==> src/rtl/bnn_pool_bin.sv <==
// Max-pools three signed conv channels over POOL results, binarizes each pooled value
// against a per-channel threshold and packs the bits into one feature vector per sequence.
module bnn_pool_bin #(
    parameter int                 N_CONV = 36,
    parameter int                 POOL   = 2,
    parameter logic signed [31:0] TH1    = 32'sd0,
    parameter logic signed [31:0] TH2    = 32'sd0,
    parameter logic signed [31:0] TH3    = 32'sd0,
    localparam int                N_OUT  = N_CONV / POOL,
    localparam int                FW     = 3 * N_OUT
) (
    input  logic          clk,
    input  logic          rst_n,
    input  logic          start,
    input  logic          conv_vld,
    input  logic [31:0]   conv_in [1:3],
    output logic          bin_vld,
    output logic [2:0]    bin_out,
    output logic [FW-1:0] feat_out,
    output logic          feat_vld,
    output logic          busy,
    output logic          done
);

    localparam int PW = (POOL > 1) ? $clog2(POOL) : 1;
    localparam int OW = (N_OUT > 1) ? $clog2(N_OUT) : 1;

    typedef enum logic [1:0] {
        S_IDLE = 2'd0,
        S_RUN  = 2'd1,
        S_DONE = 2'd2
    } state_t;

    state_t             r_state;
    logic [PW-1:0]      r_pool_cnt;
    logic [OW-1:0]      r_out_cnt;
    logic signed [31:0] r_max [1:3];
    logic               r_bin_vld;
    logic [2:0]         r_bin_out;
    logic [FW-1:0]      r_feat;
    logic               r_feat_vld;
    logic               r_busy;
    logic               r_done;

    logic signed [31:0] w_cand [1:3];
    logic [2:0]         w_bits;
    logic [FW-1:0]      w_feat_next;
    logic               w_accept;
    logic               w_win_end;
    logic               w_last;

    // The incoming value replaces the stored maximum only when strictly larger.
    function automatic logic signed [31:0] max_keep_first(
        input logic signed [31:0] kept,
        input logic signed [31:0] incoming
    );
        logic signed [31:0] res;
        if (incoming > kept) begin
            res = incoming;
        end else begin
            res = kept;
        end
        return res;
    endfunction

    function automatic logic at_or_above(
        input logic signed [31:0] value,
        input logic signed [31:0] thresh
    );
        return (value >= thresh) ? 1'b1 : 1'b0;
    endfunction

    // Candidate maxima, binarized bits and acceptance/window qualifiers for this cycle.
    always_comb begin
        for (int c = 1; c <= 3; c++) begin
            if (r_pool_cnt == {PW{1'b0}}) begin
                w_cand[c] = $signed(conv_in[c]);
            end else begin
                w_cand[c] = max_keep_first(r_max[c], $signed(conv_in[c]));
            end
        end
        w_bits[0]   = at_or_above(w_cand[1], TH1);
        w_bits[1]   = at_or_above(w_cand[2], TH2);
        w_bits[2]   = at_or_above(w_cand[3], TH3);
        w_feat_next = r_feat << 32'd3;
        w_feat_next[2:0] = w_bits;
        w_accept  = (r_state == S_RUN) && conv_vld && !start;
        w_win_end = w_accept && (r_pool_cnt == PW'(POOL - 1));
        w_last    = w_win_end && (r_out_cnt == OW'(N_OUT - 1));
    end

    // Sequence FSM with pooling state and all registered outputs.
    always_ff @(posedge clk or negedge rst_n) begin
        if (!rst_n) begin
            r_state    <= S_IDLE;
            r_pool_cnt <= {PW{1'b0}};
            r_out_cnt  <= {OW{1'b0}};
            for (int c = 1; c <= 3; c++) begin
                r_max[c] <= 32'sd0;
            end
            r_bin_vld  <= 1'b0;
            r_bin_out  <= 3'b000;
            r_feat     <= {FW{1'b0}};
            r_feat_vld <= 1'b0;
            r_busy     <= 1'b0;
            r_done     <= 1'b0;
        end else begin
            r_bin_vld  <= 1'b0;
            r_feat_vld <= 1'b0;
            if (start) begin
                // bin_out deliberately holds its last value across a restart.
                r_state    <= S_RUN;
                r_pool_cnt <= {PW{1'b0}};
                r_out_cnt  <= {OW{1'b0}};
                for (int c = 1; c <= 3; c++) begin
                    r_max[c] <= 32'sd0;
                end
                r_feat     <= {FW{1'b0}};
                r_busy     <= 1'b1;
                r_done     <= 1'b0;
            end else if (w_accept) begin
                for (int c = 1; c <= 3; c++) begin
                    r_max[c] <= w_cand[c];
                end
                if (w_win_end) begin
                    r_pool_cnt <= {PW{1'b0}};
                    r_bin_out  <= w_bits;
                    r_bin_vld  <= 1'b1;
                    r_feat     <= w_feat_next;
                    if (w_last) begin
                        r_state    <= S_DONE;
                        r_out_cnt  <= {OW{1'b0}};
                        r_feat_vld <= 1'b1;
                        r_busy     <= 1'b0;
                        r_done     <= 1'b1;
                    end else begin
                        r_out_cnt  <= r_out_cnt + OW'(1);
                    end
                end else begin
                    r_pool_cnt <= r_pool_cnt + PW'(1);
                end
            end else begin
                r_state <= r_state;
            end
        end
    end

    assign bin_vld  = r_bin_vld;
    assign bin_out  = r_bin_out;
    assign feat_out = r_feat;
    assign feat_vld = r_feat_vld;
    assign busy     = r_busy;
    assign done     = r_done;

endmodule

==> config.mk <==
export PLATFORM = ihp-sg13g2
export DESIGN_NAME = bnn_pool_bin
export DESIGN_NICKNAME = d
export VERILOG_FILES = /design/src/rtl/bnn_pool_bin.sv
export SDC_FILE = /design/constraint.sdc
export NUM_CORES = 1
export LEC_CHECK = 0
export ABC_AREA = 1
export BUFFER_PORTS_ARGS = -buffer_cell sg13g2_buf_2
export CAP_MARGIN = 20
export CELL_PAD_IN_SITES_DETAIL_PLACEMENT = 0
export CELL_PAD_IN_SITES_GLOBAL_PLACEMENT = 1
export CORE_UTILIZATION = 31
export CTS_BUF_LIST = sg13g2_buf_16
export DETAILED_ROUTE_END_ITERATION = 12
export PLACE_DENSITY_LB_ADDON = 0.1
export SYNTH_ARGS = -nofsm -noshare
export SYNTH_HDL_FRONTEND = slang
export SYNTH_SLANG_ARGS = --single-unit
==> constraint.sdc <==
create_clock -name clk -period 1.1 [get_ports clk]
set_input_delay 0.165 -clock clk [delete_from_list [all_inputs] [get_ports clk]]
set_output_delay 0.165 -clock clk [all_outputs]
set_load 0.01 [all_outputs]
* After elaboration in Yosys (flattened, before gate mapping)
Index checks and enable logic that the tools add are counted.
** Word-level totals
- Register bits after elaboration :: 165
- Input port bits :: 100
- Logic and storage cells :: 74
** Cells by class
- $add $sub $neg :: 2
- $lt $le $gt $ge :: 6
- Eq/ne operators :: 2
- Muxes and demuxes :: 40
- Bitwise gates (word level) :: 1
- Reductions and logical operators :: 11
** Operators by type and width (number)
- two-way mux 32 bit :: 6
- two-way mux 96 bit :: 2
- two-way mux 54 bit :: 3
- >= comparator 32 x 1 -> 1 bit (second input constant) :: 3
- > comparator 32 bit :: 3
- two-way mux 1 bit :: 21
- two-way mux 5 bit :: 4
- two-way mux 2 bit :: 4
- AND reduction 3 bit :: 2
- nonzero test 2 bit :: 3
- adder 5 x 1 -> 5 bit (second input constant) :: 1
- == test 5 bit (second input constant) :: 1
- logical AND 1 bit :: 4
- == test 2 x 1 -> 1 bit (second input constant) :: 1
- AND reduction 2 bit :: 1
- adder 1 bit (second input constant) :: 1
- zero test 1 bit :: 1
- NOT 1 bit :: 1

* Logic depth before layout (Yosys ltp)
Gate-level depths: netlist of run 1.
- Depth in word-level cells :: 9
- Gate-level depth with buffers :: 9

* Least setup slack after synthesis of run 1
No wires, ideal clock.
- Path kind :: register to register
- Start point :: register r_state[0]
- End point :: register r_feat[10], in the netlist feat_out[10]
- Setup time :: 122 ps
- Arrival :: 831 ps
- Path slack :: 147 ps
- Cell stages (with the launch flop) :: 10
- Buffers on the path :: 2
- Clock period less this slack :: 953 ps
- Cells stage by stage :: dfrbpq_1 > nand2_1 > inv_1 > nand2_2 > nor2_2 > buf_4 > nor2_2 > inv_2 > buf_4 > o21ai_1
** On the way
- Longest elaborated chain between the ends :: 6
** RTL lines
- from (decl) :: line 34 : state_t r_state;
- from (signal assigned) :: line 143 : r_state <= r_state;
- == test 2 x 1 -> 1 bit * :: line 87 : w_accept = (r_state == S_RUN) && conv_vld && !start;
- logical AND 1 bit * (2 in series) :: line 87
- logical AND 1 bit :: line 88 : w_win_end = w_accept && (r_pool_cnt == PW'(POOL - 1));
- nonzero test 2 bit (no line)
- AND reduction 2 bit (no line) *
- to (signal assigned) :: line 103 : r_feat <= {FW{1'b0}};
- to (signal assigned) :: line 118 : r_feat <= {FW{1'b0}};
- to (signal assigned) :: line 129 : r_feat <= w_feat_next;
- to (decl) :: line 40 : logic [FW-1:0] r_feat;
Mark *: on every way between the ends. The rest lies on a longest branch, timed or not.
A chain may end at the register's enable or synchronous reset.

* Worst setup path in the final report of run 1
- Start point :: register r_state[0]
- End point :: register r_bin_out[1], in the netlist bin_out[1]
** On the way
- Longest elaborated chain between the ends :: 5
** RTL lines
- == test 2 x 1 -> 1 bit * :: line 87
- logical AND 1 bit * (2 in series) :: line 87
- logical AND 1 bit :: line 88
- AND reduction 3 bit (no line) *
- to (signal assigned) :: line 127 : r_bin_out <= w_bits;
- to (decl) :: line 39 : logic [2:0] r_bin_out;
Marked as above.

==> flow_metrics.env, run 1 <==
export IMPL_drtPass1Iterations=4
export IMPL_cts_max_level=4
export IMPL_yosys_warnings=1
export IMPL_synth_cells=285
export IMPL_taps=0
export IMPL_grt_antenna_before_repair=0
export IMPL_grt_pass1_wl_um=16000
export IMPL_tritoncts_num_buffers=17
export IMPL_violations="fanout limit"
export IMPL_dpl_worst_slack_ps=-85.2
export IMPL_synthMuxAreaShare=0
export IMPL_multi_input_combinational_cell_area_um2=1330
export IMPL_die_w_um=164
export IMPL_postSynthAreaPerCell_um2=18.1
export IMPL_power_per_cell_area_nw_per_um2=994
export IMPL_critical_path_max_fanout=7
export IMPL_regToRegEndpoint="bin_out[1]$_DFFE_PN0P_"
export IMPL_drc_errors=0
export IMPL_reg2regPathDepth=9
export IMPL_cts_path_max_buffers=2
export IMPL_fanout_violations=1
export IMPL_max_slew_margin=0.910
export IMPL_die_height_um=164
export IMPL_fin_cells=409
export IMPL_floorplan_initialDensity=0.321
export IMPL_final_core_util=0.435
export IMPL_setup_worst_path_start_class="register"
export IMPL_detail_route_wirelength_um=10300
export IMPL_setup_violations=0
export IMPL_p_leak_nw=611
export IMPL_io_pins=161
export IMPL_cts_tree="built"
export IMPL_grt_ovfl_total=0
export IMPL_area_share_of_and_or_nand_nor_cells_after_synthesis=0.128
export IMPL_run_status="complete, but fails checks"
export IMPL_avgRoutedWirePerCell_um=25.1
export IMPL_worst_r2r_setup_slack_ps=100
export IMPL_final_hold_worst_slack_ps=167
export IMPL_via_per_inst=5.26
export IMPL_grtUsageTotal=0.0551
export IMPL_worstSetupEndpoint="bin_out[1]$_DFFE_PN0P_"
export IMPL_globalplace_congestion=0.475
export IMPL_final_seq_area_um2=3430
export IMPL_port_buffers=67
export IMPL_drive_above_1_share=0.291
export IMPL_post_synth_xor_area_fraction=0.00845
export IMPL_crit_path_arrival_time_ps=1090
export IMPL_crit_type="reg2reg"
export IMPL_critical_path_required_time_ps=1180
export IMPL_die_area_um2=26900
export IMPL_cts_hold_buffers_added=0
export IMPL_timing_final_ws_setup_ps=95.2
export IMPL_synthesis_nets=385
export IMPL_insertedDiodeCount=0
export IMPL_synthesis_area_um2=5150
export IMPL_layout_filler_cells=986
export IMPL_final_min_period_over_clock_period=0.913
export IMPL_area_delta_synth_final_pct=35.4
export IMPL_first_global_vias=2449
export IMPL_critical_path_endpoint_type="register"
export IMPL_timing_final_max_slew_violations=0
export IMPL_yosysSeqAreaShare=0.665
export IMPL_cell_row_count=33
export IMPL_clk_pin_slew_ps=20
export IMPL_final_common_cell="sg13g2_buf_2"
export IMPL_mostFrequentLayoutCells="sg13g2_buf_2, sg13g2_dfrbpq_1, sg13g2_o21ai_1, sg13g2_inv_1, sg13g2_nand2_1"
export IMPL_floorplan_core_area_um2=16000
export IMPL_dr_total_vias=2153
export IMPL_largest_net_degree_at_the_start_of_global_routing=17
export IMPL_timing_final_hold_violations=0
export IMPL_cts_root_buf="sg13g2_buf_16"
export IMPL_synth_comb_area_leader="simple AND/OR/NAND/NOR gates"
export IMPL_fmaxAchievable_ghz=0.995
export IMPL_cts_sink_count=70
export IMPL_remaining_antenna_violation_count_after_routing=0
export IMPL_ir_worst_vdd_v=0.00841
export IMPL_finalClockSkew_ps=7.85
export IMPL_drt_initial_drc_count=79
export IMPL_post_route_min_period_ps=1000
export IMPL_synth_compound_area_frac=0.120
export IMPL_cap_viol_max_count=0
export IMPL_dp_cells=378
export IMPL_worst_skew_pair_late_latency_ps=220
export IMPL_grt_setup_unrepaired="false"
export IMPL_design_final_nets=501
export IMPL_synth_seq_cells=70
export IMPL_worst_slew_pin_transition_ps=226
export IMPL_yosys_cell_types_count=18
export IMPL_detailedPlacementHpwl_um=7660
export IMPL_worst_hold_path_type="in2async"
export IMPL_cp_launch_point="r_state[0]$_DFFE_PN0P_"
export IMPL_worstReg2RegStart="r_state[0]$_DFFE_PN0P_"
export IMPL_tns_ps=0
critical path, cell delays in order (launching register included):
cell,delay [ps]
sg13g2_dfrbpq_2,190
sg13g2_nand2_2,50
sg13g2_inv_2,30
sg13g2_nand2_2,60
sg13g2_nor2_2,130
sg13g2_buf_1,100
sg13g2_buf_4,100
sg13g2_buf_8,90
sg13g2_nand2_1,70
sg13g2_o21ai_1,50
state kept, by name, indices dropped and copies added (netlist names):
register    cells
r_out_cnt       5
r_state         2
r_pool_cnt      1
bin_out         3
r_max           3
feat_out       54
bin_vld         1
feat_vld        1
synthesized netlist by cell type:
master	number	share of area
sg13g2_buf_2	5	0.0088
sg13g2_buf_4	4	0.011
sg13g2_nor2b_1	3	0.0053
sg13g2_nor2_2	3	0.0063
sg13g2_xor2_1	1	0.0028
sg13g2_inv_1	46	0.049
sg13g2_dfrbpq_1	70	0.67
sg13g2_buf_1	5	0.0070
sg13g2_nor2_1	7	0.0099
sg13g2_inv_2	2	0.0028
sg13g2_nand2_1	46	0.065
sg13g2_nand4_1	3	0.0063
sg13g2_nand2_2	1	0.0021
sg13g2_a21oi_1	3	0.0053
sg13g2_nand3_1	18	0.032
sg13g2_o21ai_1	65	0.11
sg13g2_nor3_1	1	0.0018
sg13g2_xnor2_1	2	0.0056
kinds of logic after synthesis:
| family | Yosys count |
|---|---|
| AOI/OAI and AO/OA | 68 |
| xor gates and xnor gates | 3 |
| buffers and inverters | 62 |
| DFF | 70 |
| and+or+nand+nor | 82 |
how the worst min path moves through the flow:
stage                              from                  endpoint  slack, ps  cells after the start
3_5_place_dp   feat_out[53]$_DFFE_PN0P_  feat_out[53]$_DFFE_PN0P_        280                      2
3_3_place_gp   feat_out[53]$_DFFE_PN0P_  feat_out[53]$_DFFE_PN0P_        280                      2
5_1_grt                           rst_n         bin_vld$_DFF_PN0_        160                      1
2_1_floorplan                     start  r_out_cnt[0]$_DFFE_PN0P_        220                      1
6_report                          rst_n         bin_vld$_DFF_PN0_        170                      1
4_1_cts                     conv_in[31]     r_max[31]$_DFFE_PN0P_        150                      3
stage by stage:
| stage | cell area, um2 | power (mW) |
|---|---|---|
| 2_1_floorplan | 5150 | 3.65 |
| 3_3_place_gp | 6070 | 3.81 |
| 3_5_place_dp | 6080 | 3.81 |
| 4_1_cts | 6940 | 7.00 |
| 5_1_grt | 6980 | 7.14 |
| 6_report | 6980 | 6.93 |
metal layers:
layer,GRT usage,vias to the layer above,wire [um]
Metal4,0,0,30
Metal3,0.0950,6,5090
Metal1,-,1210,-
Metal2,0.128,937,5150
Metal5,0,-,0
what timing repair did:
| action | 4_1_cts | 5_1_grt |
|---|---|---|
| setup endpoints to repair | 8 | 51 |
| gates cloned | 0 | 0 |
| resized for setup | 2 | 8 |
| pin swaps | 1 | 1 |
| setup buffers | 3 | 1 |
layout make-up:
type | instances | area share
flip-flops and latches | 70 | 0.492
repair buffers | 111 | 0.161
inverters | 48 | 0.0382
multi-input cells | 153 | 0.190
clock buffers | 17 | 0.111
clock inverters | 10 | 0.00780
report_power, final:
group	total, mW	internal (mW)	switching [mW]
Sequential	3.53	3.51	0.0176
Clock	3.15	2.25	0.897
Combinational	0.257	0.107	0.149
Power figures use the tool's default switching activity.
==> inputs of run 2 (changes only) <==
--- a/config.mk
+++ b/config.mk
@@ -10,6 +10,7 @@
 export CAP_MARGIN = 20
 export CELL_PAD_IN_SITES_DETAIL_PLACEMENT = 0
 export CELL_PAD_IN_SITES_GLOBAL_PLACEMENT = 1
+export CORE_MARGIN = 20
 export CORE_UTILIZATION = 31
 export CTS_BUF_LIST = sg13g2_buf_16
 export DETAILED_ROUTE_END_ITERATION = 12
==> run 2 against run 1 <==
  * The run still ends with fanout limit unresolved
  * Clock skew rose by 2.2 ps
  * Critical path depth up 1
  * First-iteration DRC count down 2.5%
  * Non-clock buffer count unchanged
  * Global-route usage is 0.30 points lower
  * Critical endpoint is now feat_out[12]$_DFFE_PN0P_
  * Largest cell class unchanged
  * Largest power group unchanged
==> flow_metrics.env, run 2 (synthesized netlist as in run 1, its figures left out) <==
export IMPL_final_core_util=0.435
export IMPL_grt_antenna_before_repair=0
export IMPL_largest_reg_flops=54
export IMPL_p_leak_nw=614
export IMPL_post_route_min_period_ps=998
export IMPL_die_w_um=169
export IMPL_internal_power_mw=5.87
export IMPL_critical_path_max_fanout=8
export IMPL_timing_final_hold_violations=0
export IMPL_critical_path_cell_chain="nand2_1 > inv_1 > nand2_2 > nor2_2 > buf_8 > nor2_2 > buf_8 > buf_4 > nand2_1 > o21ai_1"
export IMPL_floorplan_initialDensity=0.321
export IMPL_area_delta_synth_final_pct=35.5
export IMPL_port_buffers=67
export IMPL_timing_final_max_slew_violations=0
export IMPL_run_status="complete, but fails checks"
export IMPL_detailedPlacementHpwl_um=7680
export IMPL_fanout_violations=1
export IMPL_clock_power_share=0.454
export IMPL_io_pins=161
export IMPL_die_height_um=169
export IMPL_cts_hold_buffers_added=0
export IMPL_drive_above_1_share=0.289
export IMPL_grt_ovfl_total=0
export IMPL_cts_path_max_buffers=2
export IMPL_final_min_period_over_clock_period=0.907
export IMPL_share_comb_of_total_power=0.038
export IMPL_cts_root_buf="sg13g2_buf_16"
export IMPL_grtUsageTotal=0.0521
export IMPL_design_final_nets=501
export IMPL_critical_path_required_time_ps=1180
export IMPL_cts_sink_count=70
export IMPL_clk_pin_slew_ps=20
export IMPL_floorplan_core_area_um2=16000
export IMPL_insertedDiodeCount=0
export IMPL_finalClockSkew_ps=10.0
export IMPL_cap_viol_max_count=0
export IMPL_timing_critical_path_slowest_cell_delay_ps=190
export IMPL_fmaxAchievable_ghz=1.00
export IMPL_design_power_total_mw=6.94
export IMPL_detail_route_wirelength_um=10300
export IMPL_drtPass1Iterations=4
export IMPL_final_hold_worst_slack_ps=166
export IMPL_setup_worst_path_start_class="register"
export IMPL_worst_hold_path_type="in2reg"
export IMPL_avgRoutedWirePerCell_um=25.1
export IMPL_crit_type="reg2reg"
export IMPL_worst_skew_pair_late_latency_ps=220
export IMPL_drt_initial_drc_count=77
export IMPL_critical_path_endpoint_type="register"
export IMPL_crit_path_arrival_time_ps=1080
export IMPL_final_common_cell="sg13g2_buf_2"
export IMPL_metal2Wirelength_um=5240
export IMPL_remaining_antenna_violation_count_after_routing=0
export IMPL_worst_slew_pin_transition_ps=224
export IMPL_die_area_um2=28500
export IMPL_cts_tree="built"
export IMPL_drc_errors=0
export IMPL_seq_power_share=0.509
export IMPL_tritoncts_num_buffers=17
export IMPL_globalplace_congestion=0.503
export IMPL_ir_worst_vdd_v=0.0151
export IMPL_cts_max_level=4
export IMPL_power_per_cell_area_nw_per_um2=993
export IMPL_first_global_vias=2489
export IMPL_via_per_inst=5.35
export IMPL_largest_net_degree_at_the_start_of_global_routing=17
export IMPL_dr_total_vias=2187
export IMPL_p_sw_mw=1.07
export IMPL_max_slew_margin=0.911
export IMPL_mostFrequentLayoutCells="sg13g2_buf_2, sg13g2_dfrbpq_1, sg13g2_o21ai_1, sg13g2_inv_1, sg13g2_nand2_1"
export IMPL_taps=0
export IMPL_metal4WireLength_um=15
export IMPL_metal3WireLength_um=5010
export IMPL_crit_slowest_cell="sg13g2_dfrbpq_2"
export IMPL_grt_pass1_wl_um=16400
export IMPL_setup_violations=0
export IMPL_power_switching_fraction=0.154
export IMPL_violations="fanout limit"
export IMPL_grt_setup_unrepaired="false"
export IMPL_cell_row_count=33
run 2: cell count changes in the layout (fill, tap and decap cells not counted), moves of 2 or more:
cell,before,now
sg13g2_inv_2,3,0
sg13g2_buf_2,77,79
sg13g2_buf_4,7,5
sg13g2_inv_4,0,2
run 2: worst paths after layout:
check,cells past startpoint,slack [ps],start,endpoint
max,10,100,r_state[0]$_DFFE_PN0P_,feat_out[12]$_DFFE_PN0P_
min in group asynchronous,1,220,rst_n,feat_out[7]$_DFFE_PN0P_
max reg2reg,10,100,r_state[0]$_DFFE_PN0P_,feat_out[12]$_DFFE_PN0P_
min,3,170,conv_in[31],r_max[31]$_DFFE_PN0P_
min reg2reg,2,290,feat_out[51]$_DFFE_PN0P_,feat_out[51]$_DFFE_PN0P_
max in group asynchronous,3,580,rst_n,r_out_cnt[2]$_DFFE_PN0P_
run 2: worst max-delay path: cells and delay by family, from the launching register on:
| family | cells | cell delay, ps |
|---|---|---|
| flip-flops | 1 | 190 |
| buffers and inverters | 4 | 360 |
| AND/OR/NAND/NOR | 5 | 280 |
| AO/OA/AOI/OAI | 1 | 40 |
run 2: routing by layer:
layer / part of all wire / global-route usage
Metal5: 0 / 0
Metal4: 0.0015 / 0
Metal3: 0.49 / 0.0899
Metal2: 0.51 / 0.122
run 2: through the flow:
| step | worst slack (ps) | cells | cell area, um2 | TNS, ps |
|---|---|---|---|---|
| floorplan | 147 | 285 | 5150 | 0 |
| global placement | 3.63 | 380 | 6060 | 0 |
| global route | 1.86 | 409 | 6990 | 0 |
| finish | 102 | 409 | 6990 | 0 |
| CTS | 4.88 | 407 | 6890 | 0 |
| detailed placement | -18.7 | 380 | 6060 | -141 |
run 2: cell type report:
type	count	area, um2
multi-input cells	153	1320
fillers	973	9060
repair buffers	111	1130
inverters	48	272
clock inverters	10	54.4
flip-flops and latches	70	3430
clock buffers	17	771
run 2: power groups by stage:
stage	logic (mW)	clock network [mW]	registers, mW
2_1_floorplan	0.0915	0	3.56
3_5_place_dp	0.253	0	3.55
4_1_cts	0.253	3.20	3.53
6_report	0.260	3.15	3.53
3_3_place_gp	0.249	0	3.56
5_1_grt	0.295	3.30	3.53
run 2: repair_timing:
action / in CTS / in global routing
setup buffers: 0 / 2
cloned: 0 / 0
resized for setup: 2 / 16
pin swaps: 0 / 1
endpoints found under the setup margin: 12 / 58
==> inputs of run 3 (changes only) <==
--- a/config.mk
+++ b/config.mk
@@ -11,7 +11,7 @@
 export CELL_PAD_IN_SITES_DETAIL_PLACEMENT = 0
 export CELL_PAD_IN_SITES_GLOBAL_PLACEMENT = 1
 export CORE_MARGIN = 20
-export CORE_UTILIZATION = 31
+export CORE_UTILIZATION = 33
 export CTS_BUF_LIST = sg13g2_buf_16
 export DETAILED_ROUTE_END_ITERATION = 12
 export PLACE_DENSITY_LB_ADDON = 0.1
==> constraint.sdc (replaced) <==
create_clock -name clk -period 1.2 [get_ports clk]
set_input_delay 0.18 -clock clk [delete_from_list [all_inputs] [get_ports clk]]
set_output_delay 0.18 -clock clk [all_outputs]
set_load 0.01 [all_outputs]
==> run 3 against run 2 <==
  * The flow still finishes with violations (fanout limit)
  * Cell area fell by 3.0%
  * Routed wire length fell by 1.2%
  * Power fell by 8.9%
  * First-iteration DRC count fell by 21%
  * Count of clock-buffer cells in the layout did not move
  * Register-to-register slack improved by 30 ps
  * Critical path depth fell by 1
  * Non-clock buffer count fell by 7
  * Sequential share of layout area rose by 1.5 points
  * Sequential cell count did not move
  * Cell count fell by 1.7%
  * Global-route usage rose by 0.12 points
  * Critical endpoint is now r_out_cnt[0]$_DFFE_PN0P_
  * Largest cell class unchanged
  * Largest power group unchanged
==> flow_metrics.env, run 3 (synthesized netlist as in run 1, its figures left out) <==
export IMPL_run_status="complete, but fails checks"
export IMPL_violations="fanout limit"
export IMPL_cts_tree="built"
export IMPL_cap_viol_max_count=0
export IMPL_drt_initial_drc_count=61
export IMPL_design_power_total_mw=6.32
export IMPL_dpl_worst_slack_ps=-15.3
export IMPL_fanout_violations=1
export IMPL_cts_sink_count=70
export IMPL_drive_above_1_share=0.266
export IMPL_metal3WireLength_um=4780
export IMPL_first_global_vias=2472
export IMPL_tritoncts_num_buffers=17
export IMPL_timing_final_hold_violations=0
export IMPL_die_w_um=165
export IMPL_p_leak_nw=562
export IMPL_regToRegEndpoint="r_out_cnt[0]$_DFFE_PN0P_"
export IMPL_floorplan_initialDensity=0.341
export IMPL_worst_hold_path_type="in2reg"
export IMPL_critical_path_n_buffers_inverters=4
export IMPL_reg2regPathDepth=9
export IMPL_final_design_area_no_fill_um2=6780
export IMPL_detailedPlacementHpwl_um=7580
export IMPL_clk_pin_slew_ps=20
export IMPL_cell_row_count=32
export IMPL_grt_ovfl_total=0
export IMPL_critical_path_top_delay_family="buffers and inverters"
export IMPL_post_route_min_period_ps=1070
export IMPL_largest_net_degree_at_the_start_of_global_routing=17
export IMPL_max_slew_margin=0.910
export IMPL_dr_total_vias=2183
export IMPL_fin_cells=402
export IMPL_globalplace_congestion=0.501
export IMPL_port_buffers=67
export IMPL_critical_path_max_fanout=8
export IMPL_cp_common_cell="sg13g2_buf_1"
export IMPL_insertedDiodeCount=0
export IMPL_floorplan_core_area_um2=15100
export IMPL_ir_worst_vdd_v=0.0118
export IMPL_largest_reg_flops=54
export IMPL_final_min_period_over_clock_period=0.892
export IMPL_grt_antenna_before_repair=0
export IMPL_cts_max_level=4
export IMPL_setup_violations=0
export IMPL_via_per_inst=5.43
export IMPL_avgRoutedWirePerCell_um=25.2
export IMPL_io_pins=161
export IMPL_remaining_antenna_violation_count_after_routing=0
export IMPL_metal4WireLength_um=36
export IMPL_timing_critical_path_slowest_cell_delay_ps=190
export IMPL_cts_root_buf="sg13g2_buf_16"
export IMPL_die_area_um2=27200
export IMPL_setup_worst_path_start_class="register"
export IMPL_final_core_util=0.449
export IMPL_grt_pass1_wl_um=15700
export IMPL_dp_cells=373
export IMPL_metal2Wirelength_um=5340
export IMPL_worst_slew_pin_transition_ps=225
export IMPL_crit_type="reg2reg"
export IMPL_grtUsageTotal=0.0534
export IMPL_drtPass1Iterations=4
export IMPL_critical_path_endpoint_type="register"
export IMPL_fmaxAchievable_ghz=0.935
export IMPL_design_final_nets=494
export IMPL_crit_slowest_cell="sg13g2_dfrbpq_1"
export IMPL_finalClockSkew_ps=6.63
export IMPL_final_hold_worst_slack_ps=173
export IMPL_holdPathStages=3
export IMPL_cts_path_max_buffers=2
export IMPL_die_height_um=165
export IMPL_crit_path_arrival_time_ps=1160
export IMPL_detail_route_wirelength_um=10100
export IMPL_hold_start="conv_in[31]"
export IMPL_mostFrequentLayoutCells="sg13g2_buf_2, sg13g2_dfrbpq_1, sg13g2_o21ai_1, sg13g2_inv_1, sg13g2_nand2_1"
export IMPL_cts_hold_buffers_added=0
export IMPL_timing_final_max_slew_violations=0
export IMPL_worst_skew_pair_late_latency_ps=210
export IMPL_grt_setup_unrepaired="false"
export IMPL_final_common_cell="sg13g2_buf_2"
export IMPL_power_per_cell_area_nw_per_um2=932
export IMPL_drc_errors=0
export IMPL_taps=0
export IMPL_detailed_place_area_um2=5910
export IMPL_tns_ps=0
export IMPL_timing_final_ws_setup_ps=130
export IMPL_area_delta_synth_final_pct=31.5
export IMPL_critical_path_cell_chain="nand2_1 > inv_1 > nand2_2 > nor2_2 > buf_8 > buf_1 > buf_1 > xnor2_1 > nor2_1"
export IMPL_worst_r2r_setup_slack_ps=130
export IMPL_worstReg2RegStart="r_state[0]$_DFFE_PN0P_"
export IMPL_critical_path_required_time_ps=1290
export IMPL_worstHoldEndpoint="r_max[31]$_DFFE_PN0P_"
[run 3: cell count changes in the layout (fill, tap and decap cells not counted), moves of 2 or more]
| cell | change |
|---|---|
| sg13g2_buf_4 | -2 |
| sg13g2_inv_4 | -2 |
| sg13g2_inv_2 | +2 |
| sg13g2_buf_1 | +2 |
| sg13g2_buf_8 | -8 |
[run 3: worst max path at each step]
stage | startpoint | endpoint | slack, ps | depth (start not counted)
after floorplan | r_state[0]$_DFFE_PN0P_ | feat_out[10]$_DFFE_PN0P_ | 250 | 9
after global placement | conv_vld | feat_out[36]$_DFFE_PN0P_ | -9 | 9
after detailed placement | conv_vld | feat_out[36]$_DFFE_PN0P_ | -20 | 9
after CTS | r_state[0]$_DFFE_PN0P_ | feat_out[36]$_DFFE_PN0P_ | 70 | 9
after global routing | r_state[0]$_DFFE_PN0P_ | r_out_cnt[3]$_DFFE_PN0P_ | 30 | 9
final | r_state[0]$_DFFE_PN0P_ | r_out_cnt[0]$_DFFE_PN0P_ | 130 | 9
[run 3: repair_timing]
action,CTS,global route
endpoints found under the setup margin,1,6
pin swaps,1,0
setup buffers,2,0
gates resized for setup,0,4
[run 3: area by class of cell]
type                    instances  area [um2]
fillers                       915        8320
flip-flops and latches         70        3430
clock inverters                10        54.4
repair buffers                104         938
multi-input cells             153        1320
inverters                      48         265
clock buffers                  17         771
[run 3: worst reg2reg max path, stage by stage, from the launching register on]
cell and delay, ps:
sg13g2_dfrbpq_1 190, sg13g2_nand2_1 60, sg13g2_inv_1 40, sg13g2_nand2_2 60, sg13g2_nor2_2 80, sg13g2_buf_8 90, sg13g2_buf_1 70, sg13g2_buf_1 170
sg13g2_xnor2_1 130, sg13g2_nor2_1 40
[run 3: routing by layer]
| metal | GRT usage | vias up | part of all wire |
|---|---|---|---|
| Metal1 | - | 1196 | - |
| Metal2 | 0.124 | 977 | 0.53 |
| Metal3 | 0.0924 | 10 | 0.47 |
| Metal4 | 0 | 0 | 0.0035 |
| Metal5 | 0 | - | 0 |
[run 3: where the power goes]
| group | internal (mW) | switching, mW |
|---|---|---|
| Clock | 2.06 | 0.815 |
| Combinational | 0.0723 | 0.132 |
| Sequential | 3.22 | 0.0173 |
